### src/rtl/dmem_arbiter_pkg.sv
// Shared types and constants for the data-memory arbiter slice.
package dmem_pkg;

    localparam int AW    = 16;
    localparam int DW    = 16;
    localparam int DEPTH = 24;

    localparam logic PORT_CPU = 1'b0;
    localparam logic PORT_DBG = 1'b1;

    typedef enum logic [1:0] {
        IDLE   = 2'd0,
        ACCESS = 2'd1,
        ACK    = 2'd2
    } state_t;

    // Word addresses at or beyond DEPTH do not exist in the memory.
    function automatic logic addr_in_range(input logic [AW-1:0] addr);
        return (addr < AW'(DEPTH));
    endfunction

endpackage

### src/rtl/dmem_arbiter_if.sv
// Requester-side and memory-side signals of the data-memory arbiter.
interface dmem_arbiter_if;
    import dmem_pkg::*;

    logic          req0;
    logic          req1;
    logic          we0;
    logic          we1;
    logic [AW-1:0] addr0;
    logic [AW-1:0] addr1;
    logic [DW-1:0] wdata0;
    logic [DW-1:0] wdata1;
    logic          ack0;
    logic          ack1;
    logic          err0;
    logic          err1;
    logic [DW-1:0] rdata;
    logic          cpu_stall;
    logic [AW-1:0] mem_addr;
    logic [DW-1:0] mem_wdata;
    logic          mem_write;
    logic          mem_read;
    logic [DW-1:0] mem_rdata;

    // Arbiter view.
    modport slave (
        input  req0, req1, we0, we1, addr0, addr1, wdata0, wdata1, mem_rdata,
        output ack0, ack1, err0, err1, rdata, cpu_stall,
               mem_addr, mem_wdata, mem_write, mem_read
    );

    // Requester and memory view.
    modport master (
        output req0, req1, we0, we1, addr0, addr1, wdata0, wdata1, mem_rdata,
        input  ack0, ack1, err0, err1, rdata, cpu_stall,
               mem_addr, mem_wdata, mem_write, mem_read
    );

endinterface

### src/rtl/dmem_arbiter_rr_arb2.sv
// Two-request round-robin picker: on contention the port that was not
// granted last wins; a lone requester always wins.
module rr_arb2 (
    input  logic [1:0] req,
    input  logic       last,
    output logic       gnt_idx,
    output logic       gnt_valid
);

    // Pick the winner from the current requests and the previous grant.
    always_comb begin
        gnt_valid = |req;
        gnt_idx   = 1'b0;
        if (req == 2'b11) begin
            gnt_idx = ~last;
        end else if (req[1]) begin
            gnt_idx = 1'b1;
        end
    end

endmodule

### src/rtl/dmem_arbiter.sv
// Shares the single data-memory port between the CPU MEM stage (port 0)
// and the debug/loader port (port 1). Each access runs IDLE -> ACCESS -> ACK,
// so one access completes every three cycles.
//
// state  | meaning
// IDLE   | waiting for a request; the winner is latched on the edge
// ACCESS | memory driven from the latched request; read data captured
// ACK    | one-cycle ack (and err) to the latched port; requests ignored
module dmem_arbiter
    import dmem_pkg::*;
(
    input  logic           clk,
    input  logic           rst,
    dmem_arbiter_if.slave  bus
);

    state_t        state;
    logic          last;
    logic          idx_l;
    logic          we_l;
    logic [AW-1:0] addr_l;
    logic [DW-1:0] wdata_l;
    logic          gnt_idx;
    logic          gnt_valid;
    logic          addr_ok;
    logic          in_access;

    rr_arb2 u_rr_arb2 (
        .req       ({bus.req1, bus.req0}),
        .last      (last),
        .gnt_idx   (gnt_idx),
        .gnt_valid (gnt_valid)
    );

    assign addr_ok   = addr_in_range(addr_l);
    assign in_access = (state == ACCESS);

    // Memory is only driven during ACCESS, and never for an out-of-range address.
    always_comb begin
        bus.mem_addr  = in_access ? addr_l  : '0;
        bus.mem_wdata = in_access ? wdata_l : '0;
        bus.mem_read  = in_access & ~we_l & addr_ok;
        bus.mem_write = in_access &  we_l & addr_ok;
    end

    // The CPU stalls for as long as its request is outstanding.
    assign bus.cpu_stall = bus.req0 & ~bus.ack0;

    // Access sequencer with registered ack/err/rdata.
    always_ff @(posedge clk) begin
        if (!rst) begin
            state     <= IDLE;
            last      <= PORT_DBG;
            idx_l     <= PORT_CPU;
            we_l      <= 1'b0;
            addr_l    <= '0;
            wdata_l   <= '0;
            bus.ack0  <= 1'b0;
            bus.ack1  <= 1'b0;
            bus.err0  <= 1'b0;
            bus.err1  <= 1'b0;
            bus.rdata <= '0;
        end else begin
            case (state)
                IDLE: begin
                    if (gnt_valid) begin
                        idx_l   <= gnt_idx;
                        last    <= gnt_idx;
                        we_l    <= gnt_idx ? bus.we1    : bus.we0;
                        addr_l  <= gnt_idx ? bus.addr1  : bus.addr0;
                        wdata_l <= gnt_idx ? bus.wdata1 : bus.wdata0;
                        state   <= ACCESS;
                    end
                end
                ACCESS: begin
                    bus.rdata <= bus.mem_read ? bus.mem_rdata : '0;
                    bus.ack0  <= (idx_l == PORT_CPU);
                    bus.ack1  <= (idx_l == PORT_DBG);
                    bus.err0  <= (idx_l == PORT_CPU) & ~addr_ok;
                    bus.err1  <= (idx_l == PORT_DBG) & ~addr_ok;
                    state     <= ACK;
                end
                ACK: begin
                    bus.ack0 <= 1'b0;
                    bus.ack1 <= 1'b0;
                    bus.err0 <= 1'b0;
                    bus.err1 <= 1'b0;
                    state    <= IDLE;
                end
                default: begin
                    state <= IDLE;
                end
            endcase
        end
    end

endmodule

### src/flat_wrapper.sv
// flat-port wrapper written by rule: the top's interface ports become plain ports
module dmem_arbiter_flat import dmem_pkg::*;
  (clk, rst, bus_req0, bus_req1, bus_we0, bus_we1, bus_addr0, bus_addr1, bus_wdata0, bus_wdata1, bus_mem_rdata, bus_ack0, bus_ack1, bus_err0, bus_err1, bus_rdata, bus_cpu_stall, bus_mem_addr, bus_mem_wdata, bus_mem_write, bus_mem_read);
  dmem_arbiter_if bus_i ();
  input  logic clk;
  input  logic rst;
  input wire logic [$bits(bus_i.req0)-1:0] bus_req0;
  input wire logic [$bits(bus_i.req1)-1:0] bus_req1;
  input wire logic [$bits(bus_i.we0)-1:0] bus_we0;
  input wire logic [$bits(bus_i.we1)-1:0] bus_we1;
  input wire logic [$bits(bus_i.addr0)-1:0] bus_addr0;
  input wire logic [$bits(bus_i.addr1)-1:0] bus_addr1;
  input wire logic [$bits(bus_i.wdata0)-1:0] bus_wdata0;
  input wire logic [$bits(bus_i.wdata1)-1:0] bus_wdata1;
  input wire logic [$bits(bus_i.mem_rdata)-1:0] bus_mem_rdata;
  output wire logic [$bits(bus_i.ack0)-1:0] bus_ack0;
  output wire logic [$bits(bus_i.ack1)-1:0] bus_ack1;
  output wire logic [$bits(bus_i.err0)-1:0] bus_err0;
  output wire logic [$bits(bus_i.err1)-1:0] bus_err1;
  output wire logic [$bits(bus_i.rdata)-1:0] bus_rdata;
  output wire logic [$bits(bus_i.cpu_stall)-1:0] bus_cpu_stall;
  output wire logic [$bits(bus_i.mem_addr)-1:0] bus_mem_addr;
  output wire logic [$bits(bus_i.mem_wdata)-1:0] bus_mem_wdata;
  output wire logic [$bits(bus_i.mem_write)-1:0] bus_mem_write;
  output wire logic [$bits(bus_i.mem_read)-1:0] bus_mem_read;
  assign bus_i.req0 = bus_req0;
  assign bus_i.req1 = bus_req1;
  assign bus_i.we0 = bus_we0;
  assign bus_i.we1 = bus_we1;
  assign bus_i.addr0 = bus_addr0;
  assign bus_i.addr1 = bus_addr1;
  assign bus_i.wdata0 = bus_wdata0;
  assign bus_i.wdata1 = bus_wdata1;
  assign bus_i.mem_rdata = bus_mem_rdata;
  assign bus_ack0 = bus_i.ack0;
  assign bus_ack1 = bus_i.ack1;
  assign bus_err0 = bus_i.err0;
  assign bus_err1 = bus_i.err1;
  assign bus_rdata = bus_i.rdata;
  assign bus_cpu_stall = bus_i.cpu_stall;
  assign bus_mem_addr = bus_i.mem_addr;
  assign bus_mem_wdata = bus_i.mem_wdata;
  assign bus_mem_write = bus_i.mem_write;
  assign bus_mem_read = bus_i.mem_read;
  dmem_arbiter u_core (.clk(clk), .rst(rst), .bus(bus_i));
endmodule
### config.mk
export PLATFORM = ihp-sg13g2
export DESIGN_NAME = dmem_arbiter_flat
export DESIGN_NICKNAME = d
export VERILOG_FILES = /design/src/rtl/dmem_arbiter_pkg.sv /design/src/rtl/dmem_arbiter_if.sv /design/src/rtl/dmem_arbiter_rr_arb2.sv /design/src/rtl/dmem_arbiter.sv /design/src/flat_wrapper.sv
export SDC_FILE = /design/constraint.sdc
export NUM_CORES = 1
export LEC_CHECK = 0
export BUFFER_PORTS_ARGS = -buffer_cell sg13g2_buf_2
export CORE_AREA = 22 22 129 132
export CTS_CLUSTER_SIZE = 7
export DETAILED_ROUTE_END_ITERATION = 6
export DIE_AREA = 0 0 151 154
export PLACE_DENSITY = 0.85
export SYNTH_ARGS = -nofsm -noshare
export SYNTH_HDL_FRONTEND = slang
export SYNTH_SLANG_ARGS = --single-unit
### constraint.sdc
create_clock -name clk -period 1.1 [get_ports clk]
set_input_delay 0.11 -clock clk [delete_from_list [all_inputs] [get_ports clk]]
set_output_delay 0.11 -clock clk [all_outputs]
set_load 0.05 [all_outputs]
==> results of run 1 <==
==> area by class of cell <==
type | instances | area [um2]
Sequential cell | 57 | 2800
Timing Repair Buffer | 238 | 3210
Multi-Input combinational cell | 237 | 2310
Fill cell | 412 | 2000
Inverter | 20 | 109
Tie cell | 57 | 414
Clock buffer | 17 | 392
Clock inverter | 7 | 38.1
==> what timing repair did <==
| item | in CTS | in global routing |
|---|---|---|
| resized for setup | 99 | 23 |
| hold buffers | 33 | 2 |
| pin swaps | 6 | 5 |
| setup buffers | 9 | 4 |
| setup endpoints to repair | 36 | 82 |
| endpoints found under the hold margin | 33 | 2 |
==> metal layers <==
| metal | vias to the layer above | GRT usage [%] | wire (um) |
|---|---|---|---|
| Metal1 | 1740 | - | - |
| Metal2 | 1680 | 28.4 | 10200 |
| Metal3 | 183 | 12.4 | 6250 |
| Metal4 | 2 | 0.629 | 1410 |
| Metal5 | - | 0 | 7 |
==> final timing paths <==
check | slack, ns | to | cells past startpoint
max reg2reg | -0.11 | u_core.bus.rdata[12] | 7
min reg2reg | 0.29 | u_core.bus.rdata[9] | 2
min | 0.009 | u_core.wdata_l[0] | 3
max | -0.21 | bus_mem_read | 5
==> power by group <==
part | total [mW] | internal, mW | switching [mW]
Combinational | 1.09 | 0.550 | 0.541
Sequential | 3.08 | 3.01 | 0.0723
Clock | 1.75 | 1.11 | 0.636
==> placed cells by master (no fill, tap or decap), types with 3 or more instances in the layout <==
| cell type | n |
|---|---|
| nand3_1 | 6 |
| buf_16 | 5 |
| nand2_1 | 19 |
| dfrbpq_2 | 4 |
| and2_2 | 8 |
| tiehi | 57 |
| nor3_1 | 3 |
| buf_8 | 61 |
| buf_4 | 5 |
| and3_1 | 34 |
| inv_1 | 27 |
| buf_2 | 116 |
| a21oi_1 | 68 |
| and2_1 | 28 |
| o21ai_1 | 54 |
| dfrbpq_1 | 53 |
| dlygate4sd3_1 | 35 |
| buf_1 | 33 |
==> cell families after synthesis <==
kind of cell / share of synthesized area (%)
compound gates: 20.4
xor+xnor: 0.265
flops: 51.0
buf+inv: 7.22
other cells: 0.133
simple gates: 21.0
==> per-stage QoR <==
step / util [%] / instances / TNS [ns] / area [um2] / setup slack (ns)
global route: 82.2 / 633 / -6.67 / 9270 / -0.271
global placement: 65.1 / 562 / 0 / 7340 / 0.0500
CTS: 80.6 / 628 / -2.99 / 9090 / -0.197
detailed placement: 65.1 / 562 / 0 / 7340 / 0.0188
finish: 82.2 / 633 / -4.47 / 9270 / -0.213
floorplan: - / 402 / 0 / 5880 / 0.119
==> sequential cells by signal, indices dropped and copies added, names as in the netlist <==
register and cells:
u_core.we_l 1, u_core.bus.err0 1, u_core.bus.rdata 16, u_core.addr_l 16
u_core.bus.err1 1, u_core.wdata_l 16, u_core.idx_l 1, u_core.last 1
u_core.state 2, u_core.bus.ack1 1, u_core.bus.ack0 1
==> critical path: cells and delay by family, from the launching register on <==
kind,cells,cell delay [ns]
buf+inv,2,0.17
flops,1,0.20
simple gates,3,0.49
==> qor.csv, run 1 <==
metric,value,unit
"most used cell, CP",buf_8,
status,"finished, violations left",
tap cells,0,
mapped cell area,5480,um2
most common library cells after synthesis,"a21oi_1 (69), dfrbpq_1 (57), o21ai_1 (54)",
CTS tree,done,
die outline area,23300,um2
Clock Pin Slew Worst Setup and Hold Paths,0.03,ns
"top cells by area, synth","dfrbpq_1 (51%), a21oi_1 (11%), o21ai_1 (8.9%)",
PortBufs,140,
first-pass GRT wire length,25100,um
hold slack,0.00857,ns
Initial Util,48.6,%
row count,28,
"Req. time, crit path",0.99,ns
Worst Setup Path Type,reg -> out,
Top Ports,141,
"slowest stage delay, CP",0.24,ns
post-route minimum period,1.31,ns
CTS Root Cell,buf_4,
Clock Latency Late Sink,0.33,ns
Mapped Cells,346,
Slew @ Worst Pin,0.231,ns
Core ar.,11300,um2
CP cell instances,nor4_2 > and4_2 > buf_8 > and2_1 > buf_8,
die width,151,um
height of the chip,154,um
synthesis-stage register bit count,57,
CP max-delay cell,and4_2,
"area leader, netlist",dfrbpq_1,
"crit path setup slack, layout",-0.213,ns
Crit path arrival time,1.20,ns
post-synthesis cell type count,22,
max-cap violations,0,
post-detailed-route DRC marker count,0,
commonest register cell after synthesis,dfrbpq_1,
Fin. Hold Viols,0,
clock tree buffer depth,2,
remaining antenna violation count,0,
initial antenna violation count,0,
DP Wirelength,11800,um
clk sinks,57,
WL final,17900,um
GPL Wtd Cong,0.566,
"Avg Cell Area, Syn",15.8,um2
GRT Total Usage,9.91,%
most numerous cell in the Yosys netlist,a21oi_1,
Setup crit start kind,flip-flop,
top-area cell type share of the netlist area,51.0,%
leakage power,231,nW
share of layout cells above drive strength 1,32.7,%
R2R Path Start,u_core.addr_l[12],
setup violators final,52,
Setup Skew,0.00496,ns
H-tree Lvls,4,
Slew Limit Fails,0,
VDD IR max,10400,uV
Fmax,0.762,GHz
nets@finish,714,
TritonCTS buffer count,17,
PwrDens,638,nW/um2
remaining global-route overflow,0,
Diodes inserted,0,
CP Capture Type,output pin,
max-fanout violation count,1,
Hold Crit Class,in -> reg,
CP Launch Point,u_core.addr_l[12],
RSZ-0062 raised after global routing,yes,
largest net degree at the start of global routing,17,
DRT iter0 DRCs,270,
number of global-route vias before repair,3462,
via/cell ratio,5.70,
worst-path fanout max,3,
failing checks,"fanout limit, setup timing",
hold path startpoint,bus_wdata0[0],
yosys warns,1,
Synth-to-Final Area Change,69.4,%
post-synthesis sequential area ratio,51.0,%
Initial DRT Pass Iterations,5,
drt wl/cell,28.3,um
Power Total,5.92,mW
final worst path period share,119,%
worst rel slew slack,90.8,%
vias,3605,
Note: power is estimated with default switching activity, not from simulation.
==> inputs of run 2 (changes only) <==
- CELL_PAD_IN_SITES_DETAIL_PLACEMENT: default -> 1
- CELL_PAD_IN_SITES_GLOBAL_PLACEMENT: default -> 2
- CORE_AREA: 22 22 129 132 -> 22 22 159 162
- DIE_AREA: 0 0 151 154 -> 0 0 181 184
==> run 2 against run 1 <==
  * The flow still finishes with violations (fanout limit, setup timing)
  * Cell area is 1.8% higher
  * Critical path type unchanged
  * Core utilization is 31 points lower
  * Highest routed layer is now Metal4
  * Sequential share of layout area is 0.60 points lower
  * First-iteration DRC count is 64% lower
  * Worst hold slack better by 0.0068 ns
  * Via count is 8.9% lower
  * Critical endpoint unchanged
  * Critical path depth stayed put
  * Clock-buffer cell count stayed put
==> qor.csv, run 2 (synthesis results as in run 1) <==
metric,value,unit,change
status,"finished, violations left",,
failing checks,"fanout limit, setup timing",,
Metal2 wire length,10800,um,+5.5%
switching pwr,1.22,mW,-2.5%
Slew Limit Fails,0,,unchanged
VDD IR max,15400,uV,+48%
final worst path period share,119,%,about the same
switching portion of total power,20.6,%,-0.50 points
Seq. cell area,2790,um2,-0.19%
number of fill cells in the layout,1284,,+210%
PwrDens,625,nW/um2,-2.0%
Power Total,5.91,mW,-0.18%
number of global-route vias before repair,3610,,+4.3%
Gate power share,18.6,%,+0.2 points
drt wl/cell,26.5,um,-6.4%
vias,3284,,-8.9%
Core ar.,18600,um2,+65%
clock tree buffer depth,2,,unchanged
sequential share of power,51.9,%,about the same
max-cap violations,0,,unchanged
worst-path fanout max,3,,unchanged
first-pass GRT wire length,25900,um,+3.2%
H-tree Lvls,4,,unchanged
routed length on Metal4,224,um,-84%
Detail Route Metal3 WL,6090,um,-2.6%
worst reg2reg path depth,7,,unchanged
CP Capture Type,output pin,,
Clock Pin Slew Worst Setup and Hold Paths,0.03,ns,about the same
Worst Setup Path Type,reg -> out,,
worst rel slew slack,92.4,%,+1.7 points
setup violators final,50,,-3.8%
Place WS,-0.0394,ns,-0.0582 ns
Synth-to-Final Area Change,72.5,%,
leakage power,598,nW,+160%
clock power share,29.4,%,about the same
Top Ports,141,,unchanged
post-route minimum period,1.31,ns,-0.000736 ns
Finished Core Util,50.7,%,-31 points
"Req. time, crit path",0.99,ns,about the same
post-detailed-route DRC marker count,0,,unchanged
CP Launch Point,u_core.addr_l[7],,
CTS Root Cell,buf_4,,
largest net degree at the start of global routing,17,,unchanged
remaining global-route overflow,0,,unchanged
Hold Path Stages,3,,unchanged
Initial DRT Pass Iterations,4,,-1
max-fanout violation count,1,,unchanged
GPL Wtd Cong,0.548,,-3.1%
height of the chip,184,um,+19%
FF-to-FF End,u_core.bus.rdata[2],,
Diodes inserted,0,,unchanged
Multi-input gate area,2300,um2,-0.31%
remaining antenna violation count,0,,unchanged
PortBufs,140,,unchanged
row count,36,,+29%
RSZ-0062 raised after global routing,yes,,
die width,181,um,+20%
tap cells,0,,unchanged
internal power,4.69,mW,+0.45%
via/cell ratio,5.08,,-11%
R2R setup slack,-0.14,ns,-0.03 ns
initial antenna violation count,0,,unchanged
clk sinks,57,,unchanged
Fmax,0.762,GHz,about the same
Hold Crit Class,in -> reg,,
CTS tree,done,,
Clock Latency Late Sink,0.33,ns,about the same
DP Wirelength,13200,um,+12%
Hold EP,u_core.addr_l[11],,
Slew @ Worst Pin,0.190,ns,-0.0416 ns
TritonCTS buffer count,17,,unchanged
R2R Path Start,u_core.addr_l[7],,
Setup Skew,0.00435,ns,-0.000602 ns
nets@finish,727,,+1.8%
GRT Total Usage,7.05,%,-2.9 points
"commonest non-fill, non-tap cells in the layout","buf_2 (113), a21oi_1 (68), buf_8 (63), tiehi (57), dfrbpq_1 (56)",,
Initial Util,29.4,%,-19 points
"crit path setup slack, layout",-0.212,ns,+0.000736 ns
Fin. Hold Viols,0,,unchanged
DRT iter0 DRCs,96,,-64%
share of layout cells above drive strength 1,31.0,%,-1.7 points
Setup crit start kind,flip-flop,,
die outline area,33300,um2,+43%
"most common cell after layout, fill and taps aside",buf_2,,
Crit path arrival time,1.20,ns,about the same
hold path startpoint,bus_addr0[11],,
WL final,17100,um,-4.4%
Largest regs,"u_core.addr_l (16), u_core.bus.rdata (16), u_core.wdata_l (16)",,
run 2: changes by cell type in the layout (fill, tap and decap cells not counted), moves of 3 or more:
cell,change
dlygate4sd3_1,+6
buf_2,-3
buf_1,+7
dfrbpq_2,-3
dfrbpq_1,+3
and2_2,-6
and2_1,+6
run 2: through the flow:
step,setup TNS [ns],hold WS (ns),area [um2],cells
global route,-9.00,0.00916,9440,646
CTS,-5.96,0.00357,9350,645
finish,-5.09,0.0154,9440,646
global placement,0,0.273,7440,570
detailed placement,-0.298,0.277,7440,570
floorplan,0,0.220,5880,402
run 2: power by group through the flow:
stage / clock network, mW / logic, mW / registers, mW
2_1_floorplan: 0 / 0.434 / 3.10
4_1_cts: 1.79 / 1.06 / 3.07
5_1_grt: 1.88 / 1.19 / 3.08
3_5_place_dp: 0 / 0.809 / 3.09
3_3_place_gp: 0 / 0.790 / 3.08
6_report: 1.74 / 1.10 / 3.07
run 2: final cells by class:
| cell class | count | area share [%] |
|---|---|---|
| Multi-Input combinational cell | 237 | 24.4 |
| Inverter | 20 | 1.15 |
| Sequential cell | 57 | 29.6 |
| Clock buffer | 17 | 4.15 |
| Timing Repair Buffer | 251 | 35.9 |
| Tie cell | 57 | 4.38 |
| Clock inverter | 7 | 0.403 |
run 2: metal layers:
metal	part of all wire, %	vias to the layer above	global-route usage [%]
Metal1	-	1777	-
Metal4	1.3	0	0
Metal3	36	42	9.15
Metal5	0	-	0
Metal2	63	1465	20.5
run 2: repair_timing:
item | 4_1_cts | 5_1_grt
hold buffers | 41 | 0
setup buffers | 10 | 2
pin swaps | 4 | 4
gates resized for setup | 88 | 16
endpoints found under the setup margin | 45 | 80
endpoints found under the hold margin | 41 | 0
cloned | 0 | 0
run 2: how the worst max path moves through the flow:
stage | endpoint | cells after the start
after global placement | u_core.bus.rdata[1] | 6
after floorplan | u_core.bus.rdata[0] | 6
after global routing | bus_mem_read | 5
final | bus_mem_read | 5
after detailed placement | u_core.bus.rdata[2] | 6
after CTS | bus_mem_read | 5
run 2: critical path, stage by stage (launching register included):
cell and delay (ns):
dfrbpq_2 0.19, nor4_2 0.17, and4_2 0.24, buf_8 0.09
and2_2 0.10, buf_8 0.09
==> inputs of run 3 (changes only) <==
- ABC_AREA: default -> 1
- CORE_AREA: 22 22 159 162 -> 22 22 158 161
- DIE_AREA: 0 0 181 184 -> 0 0 180 183
==> run 3 against run 2 <==
  * Power grew 5.0%
  * Largest power group unchanged
  * Clock-buffer cell count is the same
  * Maximum frequency grew 6.9%
  * Non-clock buffer count grew 27
  * Die area shrank 1.1%
  * Core utilization grew 4.6 points
  * Routed wire length grew 9.3%
  * The run still ends with fanout limit, setup timing unresolved
  * Setup slack gained 0.084 ns
  * Register-to-register slack gained 0.10 ns
  * Cell area grew 8.4%
  * Area after synthesis shrank 3.6%
  * Highest routed layer unchanged
  * Critical path type unchanged
==> qor.csv, run 3 <==
metric,value,unit,change
status,"finished, violations left",,
failing checks,"fanout limit, setup timing",,
clock tree buffer depth,2,,unchanged
"commonest non-fill, non-tap cells in the layout","buf_2 (116), dlygate4sd3_1 (73), buf_8 (66), nand2_1 (58), tiehi (57)",,
die width,180,um,-0.55%
nets@finish,754,,+3.7%
"crit path setup slack, layout",-0.128,ns,+0.0843 ns
Clock Pin Slew Worst Setup and Hold Paths,0.03,ns,about the same
yosys warns,1,,unchanged
DRT iter0 DRCs,197,,+110%
top-area cell type share of the netlist area,52.9,%,+1.9 points
"most common cell after layout, fill and taps aside",buf_2,,
routed length on Metal4,422,um,+88%
max-cap violations,0,,unchanged
post-synthesis cell type count,22,,unchanged
VDD IR max,7190,uV,-53%
PortBufs,140,,unchanged
"area leader, netlist",dfrbpq_1,,
Metal2 wire length,11800,um,+9.5%
Slew Limit Fails,0,,unchanged
Detail Route Metal3 WL,6450,um,+5.9%
GPL Wtd Cong,0.555,,+1.3%
Slew @ Worst Pin,0.222,ns,+0.0324 ns
remaining antenna violation count,0,,unchanged
share of layout cells above drive strength 1,40.4,%,+9.5 points
Core ar.,18500,um2,-0.70%
Initial DRT Pass Iterations,4,,unchanged
CP max-delay cell,dfrbpq_2,,
Diodes inserted,0,,unchanged
CTS tree,done,,
worst path buffer plus inverter count,2,,unchanged
H-tree Lvls,4,,unchanged
leakage power,558,nW,-6.6%
largest net degree at the start of global routing,17,,unchanged
post-detailed-route DRC marker count,0,,unchanged
final worst path period share,112,%,-7.7 points
max-fanout violation count,1,,unchanged
worst-path fanout max,3,,unchanged
most common library cells after synthesis,"nand2_1 (58), dfrbpq_1 (57), a21oi_1 (54)",,
DP Wirelength,12900,um,-2.3%
Initial Util,28.6,%,-0.86 points
number of global-route vias before repair,3592,,-0.50%
commonest register cell after synthesis,dfrbpq_1,,
vias,3452,,+5.1%
WL final,18700,um,+9.3%
mapped cell area,5280,um2,-3.6%
Hold Crit Class,in -> reg,,
cell family with most CP delay,simple AND/OR/NAND/NOR gates,,
drt wl/cell,27.8,um,+4.9%
TritonCTS buffer count,17,,unchanged
Setup Skew,0.00601,ns,+0.00166 ns
post-route minimum period,1.23,ns,-0.0843 ns
Mapped Cells,342,,-1.2%
initial antenna violation count,0,,unchanged
height of the chip,183,um,-0.54%
synthesis-stage register bit count,57,,unchanged
Largest regs,"u_core.addr_l (16), u_core.bus.rdata (16), u_core.wdata_l (16)",,
Power Total,6.20,mW,+5.0%
Fmax,0.814,GHz,+6.9%
worst rel slew slack,91.1,%,-1.3 points
Crit path arrival time,1.12,ns,-0.08 ns
CP Capture Type,output pin,,
RSZ-0062 raised after global routing,yes,,
"slowest stage delay, CP",0.19,ns,-0.05 ns
GRT Total Usage,7.13,%,+0.079 points
post-synthesis sequential area ratio,52.9,%,+1.9 points
first-pass GRT wire length,25800,um,-0.34%
Synth-to-Final Area Change,93.9,%,
PwrDens,606,nW/um2,-3.1%
"Req. time, crit path",0.99,ns,about the same
Top Ports,141,,unchanged
Setup crit start kind,flip-flop,,
CP cell instances,nor2_2 > nand2_2 > nor2_2 > nand2_2 > buf_8 > nor3_2 > buf_8,,
hold slack,0.0151,ns,-0.000300 ns
die outline area,32900,um2,-1.1%
remaining global-route overflow,0,,unchanged
"top cells by area, synth","dfrbpq_1 (53%), a21oi_1 (9.3%), a221oi_1 (9.1%)",,
CTS Root Cell,buf_4,,
row count,36,,unchanged
via/cell ratio,5.13,,+0.90%
Clock Latency Late Sink,0.33,ns,about the same
clk sinks,57,,unchanged
Worst Setup Path Type,reg -> out,,
"Avg Cell Area, Syn",15.4,um2,-2.5%
most numerous cell in the Yosys netlist,nand2_1,,
tap cells,0,,unchanged
setup violators final,47,,-6.0%
Fin. Hold Viols,0,,unchanged
[run 3: changes by cell type in the layout (fill, tap and decap cells not counted), moves of 33 or more]
cell      change
o21ai_1      -53
nand2_1      +40
nor2_2       +38
and2_1       -34
a221oi_1     +33
and3_1       -33
[run 3: final timing paths]
check             slack (ns)                  end  depth (start not counted)                start
setup / recovery       -0.13         bus_mem_read                          7     u_core.addr_l[9]
hold / removal          0.02    u_core.wdata_l[5]                          3        bus_wdata1[5]
setup reg to reg       -0.04  u_core.bus.rdata[3]                          9     u_core.addr_l[9]
hold reg to reg         0.31  u_core.bus.rdata[9]                          2  u_core.bus.rdata[9]
[run 3: timing repair]
item,4_1_cts,5_1_grt
hold endpoints to repair,49,20
hold buffers,53,20
resized for setup,137,71
endpoints found under the setup margin,34,80
setup buffers,8,16
pin swaps,8,32
[run 3: area by class of cell]
class	count	area [um2]
Multi-Input combinational cell	219	2270
Clock inverter	7	38.1
Fill cell	1209	8250
Sequential cell	57	2800
Inverter	38	220
Clock buffer	17	392
Timing Repair Buffer	278	4100
Tie cell	57	414
[run 3: report_power, final]
part / total (mW) / internal [mW] / switching (mW)
combinational: 1.40 / 0.752 / 0.652
sequential: 3.05 / 3.01 / 0.0470
clock: 1.74 / 1.11 / 0.631
[run 3: kinds of logic after synthesis]
group                     share of synthesized area [%]
buffers and inverters                              8.46
DFF                                                52.9
AOI/OAI and AO/OA                                  18.8
and+or+nand+nor                                    19.4
xor gates and xnor gates                          0.275
other                                             0.138
[run 3: routing by layer]
layer	vias to the layer above	part of all wire (%)	global-route usage [%]
Metal1	1810	-	-
Metal2	1588	63	20.6
Metal3	54	35	9.30
Metal4	0	2.3	0.110
Metal5	-	0	0
[run 3: tightest hold or removal path: stages]
cell	delay [ns]
buf_2	0.06
a21oi_1	0.07
a221oi_1	0.06
[run 3: per-stage QoR]
stage | TNS, ns | area, um2 | setup WS (ns) | cells | utilization [%]
3_5_place_dp | 0 | 7060 | 0.0114 | 555 | 38.2
4_1_cts | -2.81 | 9290 | -0.186 | 640 | 50.2
5_1_grt | -6.82 | 10200 | -0.236 | 673 | 55.4
6_report | -1.35 | 10200 | -0.128 | 673 | 55.4
2_1_floorplan | -0.175 | 5680 | -0.0877 | 398 | -
3_3_place_gp | 0 | 7060 | 0.0142 | 555 | 38.2
